**config.mk**
```make
export PLATFORM = ihp-sg13g2
export DESIGN_NAME = mem_host
export DESIGN_NICKNAME = d
export VERILOG_FILES = /design/src/rtl/mem_host.sv
export SDC_FILE = /design/constraint.sdc
export NUM_CORES = 1
export LEC_CHECK = 0
export BUFFER_PORTS_ARGS = -buffer_cell sg13g2_buf_2
export CAP_MARGIN = 0
export CORE_AREA = 22 22 85 88
export CTS_CLUSTER_DIAMETER = 120
export DETAILED_ROUTE_END_ITERATION = 8
export DIE_AREA = 0 0 107 110
export HOLD_SLACK_MARGIN = 0.08
export SETUP_SLACK_MARGIN = 0.1
export SYNTH_ARGS = -nofsm -noshare
export SYNTH_HDL_FRONTEND = slang
export SYNTH_SLANG_ARGS = --single-unit
```
**constraint.sdc**
```tcl
create_clock -name CLK -period 2.3 [get_ports CLK]
set_input_delay 0.46 -clock CLK [delete_from_list [all_inputs] [get_ports CLK]]
set_output_delay 0.46 -clock CLK [all_outputs]
set_load 0.005 [all_outputs]
```
**src/rtl/mem_host.sv**
```systemverilog
// Command host for a 4x1 bit-serial memory: bit-serial write, read,
// and optional write read-back verify, with valid/ready on both sides.
module mem_host #(
  parameter int VERIFY = 1
) (
  input  logic       CLK,
  input  logic       RST,
  input  logic       CMD_VALID,
  output logic       CMD_READY,
  input  logic       CMD_WR,
  input  logic [3:0] CMD_DATA,
  output logic       RSP_VALID,
  input  logic       RSP_READY,
  output logic [3:0] RSP_DATA,
  output logic       RSP_ERR,
  output logic [1:0] ADDR,
  output logic       IN,
  output logic       RW,
  input  logic       OUT
);

  typedef enum logic [2:0] {
    IDLE,
    WRITE,
    READ,
    DRAIN,
    RESP
  } state_t;

  localparam bit Vfy = (VERIFY != 0);

  state_t     state;
  state_t     state_n;
  logic [1:0] idx;
  logic [1:0] idx_n;
  logic       wr;
  logic [3:0] wdata;
  logic [3:0] rd_data;

  always_ff @(posedge CLK) begin
    if (RST) begin
      state   <= IDLE;
      idx     <= 2'd0;
      wr      <= 1'b0;
      wdata   <= 4'd0;
      rd_data <= 4'd0;
    end else begin
      state <= state_n;
      idx   <= idx_n;
      if (state == IDLE && CMD_VALID) begin
        wr    <= CMD_WR;
        wdata <= CMD_DATA;
      end
      // OUT lags ADDR by one cycle, so each READ cycle captures the previous bit
      if (state == READ && idx != 2'd0)
        rd_data[idx - 2'd1] <= OUT;
      if (state == DRAIN)
        rd_data[3] <= OUT;
    end
  end

  always_comb begin
    state_n   = state;
    idx_n     = idx;
    CMD_READY = 1'b0;
    RSP_VALID = 1'b0;
    ADDR      = 2'd0;
    RW        = 1'b0;
    IN        = 1'b0;
    unique case (state)
      IDLE: begin
        CMD_READY = 1'b1;
        if (CMD_VALID) begin
          idx_n   = 2'd0;
          state_n = CMD_WR ? WRITE : READ;
        end
      end
      WRITE: begin
        ADDR  = idx;
        RW    = 1'b1;
        IN    = wdata[idx];
        idx_n = idx + 2'd1;
        if (idx == 2'd3)
          state_n = Vfy ? READ : RESP;
      end
      READ: begin
        ADDR  = idx;
        idx_n = idx + 2'd1;
        if (idx == 2'd3)
          state_n = DRAIN;
      end
      DRAIN: state_n = RESP;
      RESP: begin
        RSP_VALID = 1'b1;
        if (RSP_READY)
          state_n = IDLE;
      end
      default: state_n = IDLE;
    endcase
  end

  assign RSP_DATA = (wr && !Vfy) ? wdata : rd_data;
  assign RSP_ERR  = wr && Vfy && (rd_data != wdata);

endmodule

```
==> results.toml, run 1 <==
[global_routing]
grt_usage_pct = 3.388
grt_max_degree = 9
grt_pass1_wl_mm = 4.269
overflow = 0
antenna_found_initial = 0
grt_pass1_vias = 669

[floorplanning]
io_pins = 21
fp.dieW_microns = 107
chipHeight_microns = 110
die-area_sq_um = 11770
core_area_sq_um = 4041
taps = 0
start_util_pct = 37.05
num_rows = 17

[clock_tree]
clock-sinks = 14
clk_pin_slew_ns = 0.08
cts_setup_buffers = 0
cts_tree = "built"
hold_buffers = 0
clockRootBuffer = "buf_2"
insertion_delay_ns = 0.17
htree_levels = 1
clockBufferDepth = 2
cts_made_buffers = 3
cts_resized = 0

[synthesis]
ys_seq_elements = 14
synthCells = 88
syn_area_sq_um = 1497
yosys_warnings = 1
avgSynthCellArea_sq_um = 17.01
ys_seq_area_share_pct = 45.82
synth_cell_types = 25

[layout]
multiInputGateArea_sq_um = 727.6
area_delta_synth_final_pct = 18.55
seq_area_sq_um = 685.8
drive_gt1_share_pct = 20.16
final_cells = 124
fillers = 260
fin_nets = 136
num_antenna_cells = 0
layout_commonest_cell = "buf_2"
final_cell_mix = "23 x buf_2, 14 x dfrbpq_1, 14 x tiehi"

[pwr]
leakage_nw = 145.6
peakVddDrop_mv = 0.9102
p_per_area_nw_per_um2 = 292.2

[setup_path]
crit_required_ns = 1.84
reg2regPathDepth = 5
reg2reg_slack_ns = 1.14
slowest_delay_ns = 0.22
worstSetupPathType = "reg -> out"
critPathSlowestCell = "dfrbpq_1"
end_kind = "output pin"
r2r-start = "state[2]$_SDFFE_PP0P_"
arrival_ns = 1.02
r2r_end = "wdata[2]$_SDFFE_PP0P_"
start_kind = "flip-flop"
critPathMaxFanout = 7
crit_chain = "buf_1, nand2b_1, nor2_1, and2_1, buf_2"
path_buf_inv = 2
path_delay_family = "simple AND/OR/NAND/NOR gates"

[timing]
tightest_slew_ns = 0.2064
hold_violations = 0
rsz0062_at_grt = "no"
drv_fanout = 0
slew_viol_final = 0
setup_tns_ns = 0
setup_viol = 0
finalCriticalPeriod_ns = 1.477
fin_skew_ns = 0.003589
finalCritPeriodShare_pct = 64.24
max_freq_ghz = 0.6768
relSlewSlack_pct = 91.77

[route]
drc_errors = 0
metal2_length_mm = 1.496
routedWlPerCell_microns = 22.54
metal4_length_microns = 53
wl_mm = 2.795
drt-initial-drc-count = 104
viasPerCell = 5.468
dr.pass1.iters = 4
route.vias.total = 678
wl_metal3_mm = 1.245
drtAntennaViolNets = 0

[placement]
io_buffers = 20
post-dp-hpwl_mm = 2.309
place_inst = 121
place_congestion = 0.4815

[run]
max_cap_violations = 0

[status]
status = "completed"

[hold_path]
hp-class = "reg -> reg"
min_from = "RSP_DATA[3]$_SDFFE_PP0P_"
min_path_cells = 2
min_to = "RSP_DATA[3]$_SDFFE_PP0P_"
[per-stage QoR]
| step | area, sq um | util [%] | power, W | setup slack, ns | hold slack [ns] |
|---|---|---|---|---|---|
| after global routing | 1774 | 43.92 | 0.0005391 | 0.7271 | 0.4035 |
| after detailed placement | 1747 | 43.24 | 0.0004519 | 1.011 | 0.3414 |
| after global placement | 1747 | 43.24 | 0.0004505 | 1.018 | 0.3296 |
| after CTS | 1774 | 43.92 | 0.0005221 | 0.8230 | 0.3657 |
| after floorplan | 1591 | - | 0.0004279 | 1.177 | 0.3066 |
| final | 1774 | 43.92 | 0.0005185 | 0.8225 | 0.3613 |
[synth_stat cells]
cell      instances  area share [%]
mux4_1            1             2.5
inv_1             4             1.5
nand3_1           3             1.8
mux2_1            6             7.3
nand2b_1          2             1.2
nor2b_2           1            0.85
o21ai_1           6             3.6
a221oi_1          2             1.9
xnor2_1           6             5.8
and2_1            3             1.8
or2_1             2             1.2
dfrbpq_1         14              46
tiehi             1            0.48
buf_8             1             1.6
nor2_1            7             3.4
buf_1             1            0.48
nor2b_1           9             5.5
buf_2             1            0.61
nor3_1            4             2.4
a21oi_1           8             4.8
nand4_1           1            0.73
buf_4             1            0.97
or3_1             2             1.7
nor4_2            1             1.5
nand2_1           1            0.48
[how the worst max path moves through the flow]
stage / from / endpoint / slack, ns / cells past startpoint
floorplan: CMD_VALID / wdata[3]$_SDFFE_PP0P_ / 1.18 / 4
global placement: CMD_VALID / wdata[2]$_SDFFE_PP0P_ / 1.02 / 5
detailed placement: CMD_VALID / wdata[2]$_SDFFE_PP0P_ / 1.01 / 5
CTS: state[2]$_SDFFE_PP0P_ / IN / 0.82 / 5
global route: state[2]$_SDFFE_PP0P_ / IN / 0.73 / 5
finish: state[2]$_SDFFE_PP0P_ / IN / 0.82 / 5
[metal layers]
layer	GRT usage [%]	up-vias	part of all wire, %
Metal4	0	0	1.9
Metal1	-	370	-
Metal5	0	-	0
Metal2	8.578	292	54
Metal3	5.318	16	45
[power breakdown]
part	switching, W	total (W)	internal [W]
combinational	0.0000403	0.0000860	0.0000457
clock	0.0000478	0.0000743	0.0000264
sequential	0.0000122	0.000358	0.000346
[flip-flops by register name, indices dropped and copies added (netlist names)]
register / flops
idx: 2
wr: 1
wdata: 4
RSP_DATA: 4
state: 3
[worst register-to-register path, delay by kind of cell (launching register included)]
family / cells / stage delay (ns)
buf+inv: 1 / 0.14
flops: 1 / 0.22
mux: 1 / 0.21
simple gates: 3 / 0.48
[logic make-up after synthesis]
kind of cell / Yosys count / share of synthesized area [%]
simple gates: 36 / 22.55
buf+inv: 8 / 5.091
xor+xnor: 6 / 5.818
flops: 14 / 45.82
mux: 7 / 9.818
other cells: 1 / 0.4848
compound gates: 16 / 10.42
[cell type report]
type	instances	share of cell area, %
Sequential cell	14	38.65
Inverter	4	1.227
Timing Repair Buffer	24	11.86
Clock buffer	3	1.534
Tie cell	14	5.726
Multi-Input combinational cell	65	41.00
No activity file was read; power rests on OpenSTA's default activity.
==> run 2, diff against run 1 <==
clock period = 1.2 ns   (was 2.3 ns; I/O delays follow)
==> results.toml, run 2 (synthesis results as in run 1) <==
[timing]
max_freq_ghz = 0.9391
setup_tns_ns = 0
tightest_slew_ns = 0.1929
rsz0062_at_grt = "yes"
slew_viol_final = 0
drv_fanout = 0
fin_skew_ns = 0.008485
finalCriticalPeriod_ns = 1.065
setup_viol = 0
setup_ws_ns = 0.1352
hold_violations = 0
relSlewSlack_pct = 92.31
finalCritPeriodShare_pct = 88.74

[global_routing]
grt_pass1_vias = 740
overflow = 0
antenna_found_initial = 0
grt_max_degree = 9
grt_usage_pct = 3.531
grt_pass1_wl_mm = 4.471

[floorplanning]
taps = 0
die-area_sq_um = 11770
num_rows = 17
fp.dieW_microns = 107
start_util_pct = 37.05
core_area_sq_um = 4041
io_pins = 21
chipHeight_microns = 110

[clock_tree]
cts_tree = "built"
clockRootBuffer = "buf_2"
cts_made_buffers = 3
clk_pin_slew_ns = 0.09
hold_buffers = 0
htree_levels = 1
clock-sinks = 14
clockBufferDepth = 2
insertion_delay_ns = 0.19

[route]
drt-initial-drc-count = 55
metal4_length_microns = 44
viasPerCell = 5.434
metal2_length_mm = 1.548
wl_mm = 2.906
wl_metal3_mm = 1.313
route.top_layer_used = "Metal4"
route.vias.total = 739
routedWlPerCell_microns = 21.37
drtAntennaViolNets = 0
drc_errors = 0
dr.pass1.iters = 4

[placement]
dp_slack_ns = 0.1429
post-dp-hpwl_mm = 2.238
place_congestion = 0.4818
io_buffers = 20

[setup_path]
end_kind = "output pin"
worstSetupPathType = "reg -> out"
r2r_end = "wdata[2]$_SDFFE_PP0P_"
reg2reg_slack_ns = 0.20
slowest_delay_ns = 0.24
arrival_ns = 0.82
crit_chain = "xnor2_1, nor3_1, buf_2"
r2r-start = "state[0]$_SDFFE_PP0P_"
start_kind = "flip-flop"
reg2regPathDepth = 4
critPathMaxFanout = 7
critPathSlowestCell = "dfrbpq_2"
crit_required_ns = 0.96

[layout]
num_antenna_cells = 0
layout_commonest_cell = "buf_2"
drive_gt1_share_pct = 29.41
fin_nets = 148
final_cell_mix = "23 x buf_2, 16 x buf_1, 14 x tiehi"
area_delta_synth_final_pct = 26.91

[hold_path]
hp-class = "in -> reg"
min_path_cells = 2
min_from = "RST"
min_to = "RSP_DATA[0]$_SDFFE_PP0P_"

[status]
status = "completed"

[pwr]
peakVddDrop_mv = 12.21
leakage_nw = 139.7
p_per_area_nw_per_um2 = 542.6
p_total_w = 0.001031

[run]
max_cap_violations = 0
run 2: cell types whose count changed in the layout (fill, tap and decap cells not counted), sizes merged:
cell  previous run  this run
buf             27        39
run 2: critical path: cells and delay by family, from the launching register on:
family	cells	cell delay (ns)
and+or+nand+nor	1	0.14
xor gates and xnor gates	1	0.15
buffers and inverters	1	0.11
DFF	1	0.24
run 2: what timing repair did:
action,CTS,global route
resized for setup,4,11
pin swaps,0,4
endpoints found under the hold margin,0,0
setup buffers,0,12
endpoints found under the setup margin,4,12
gates cloned,0,0
run 2: worst max path at each step:
stage / from / to / slack (ns) / depth (start not counted)
final: state[1]$_SDFFE_PP0P_ / ADDR[1] / 0.14 / 3
after global routing: RSP_DATA[2]$_SDFFE_PP0P_ / RSP_ERR / 0.08 / 4
after CTS: idx[0]$_SDFFE_PP0P_ / IN / 0.08 / 3
after detailed placement: CMD_VALID / wdata[2]$_SDFFE_PP0P_ / 0.14 / 5
after global placement: CMD_VALID / wdata[2]$_SDFFE_PP0P_ / 0.14 / 5
after floorplan: state[2]$_SDFFE_PP0P_ / wdata[3]$_SDFFE_PP0P_ / 0.26 / 6
run 2: metal layers:
metal,up-vias,global-route usage (%)
Metal1,397,-
Metal2,324,8.824
Metal3,18,5.637
Metal4,0,0
Metal5,-,0
run 2: area by class of cell:
class / instances / area [sq um]
Fill cell: 250 / 2141
Multi-Input combinational cell: 65 / 745.7
Inverter: 4 / 21.77
Sequential cell: 14 / 705.8
Clock buffer: 3 / 27.22
Timing Repair Buffer: 36 / 297.6
Tie cell: 14 / 101.6
run 2: per-stage QoR:
stage               area, sq um  cells  utilization [%]  hold slack, ns
finish                     1900    136            47.01          0.2242
global route               1900    136            47.01          0.2138
CTS                        1789    124            44.27          0.2316
detailed placement         1747    121            43.24          0.3365
global placement           1747    121            43.24          0.3291
floorplan                  1591    101                -          0.2927
run 2: where the power goes:
part	internal [W]	total [W]	switching, W
clock	0.0000508	0.000155	0.000104
combinational	0.0000996	0.000184	0.0000843
sequential	0.000668	0.000692	0.0000238
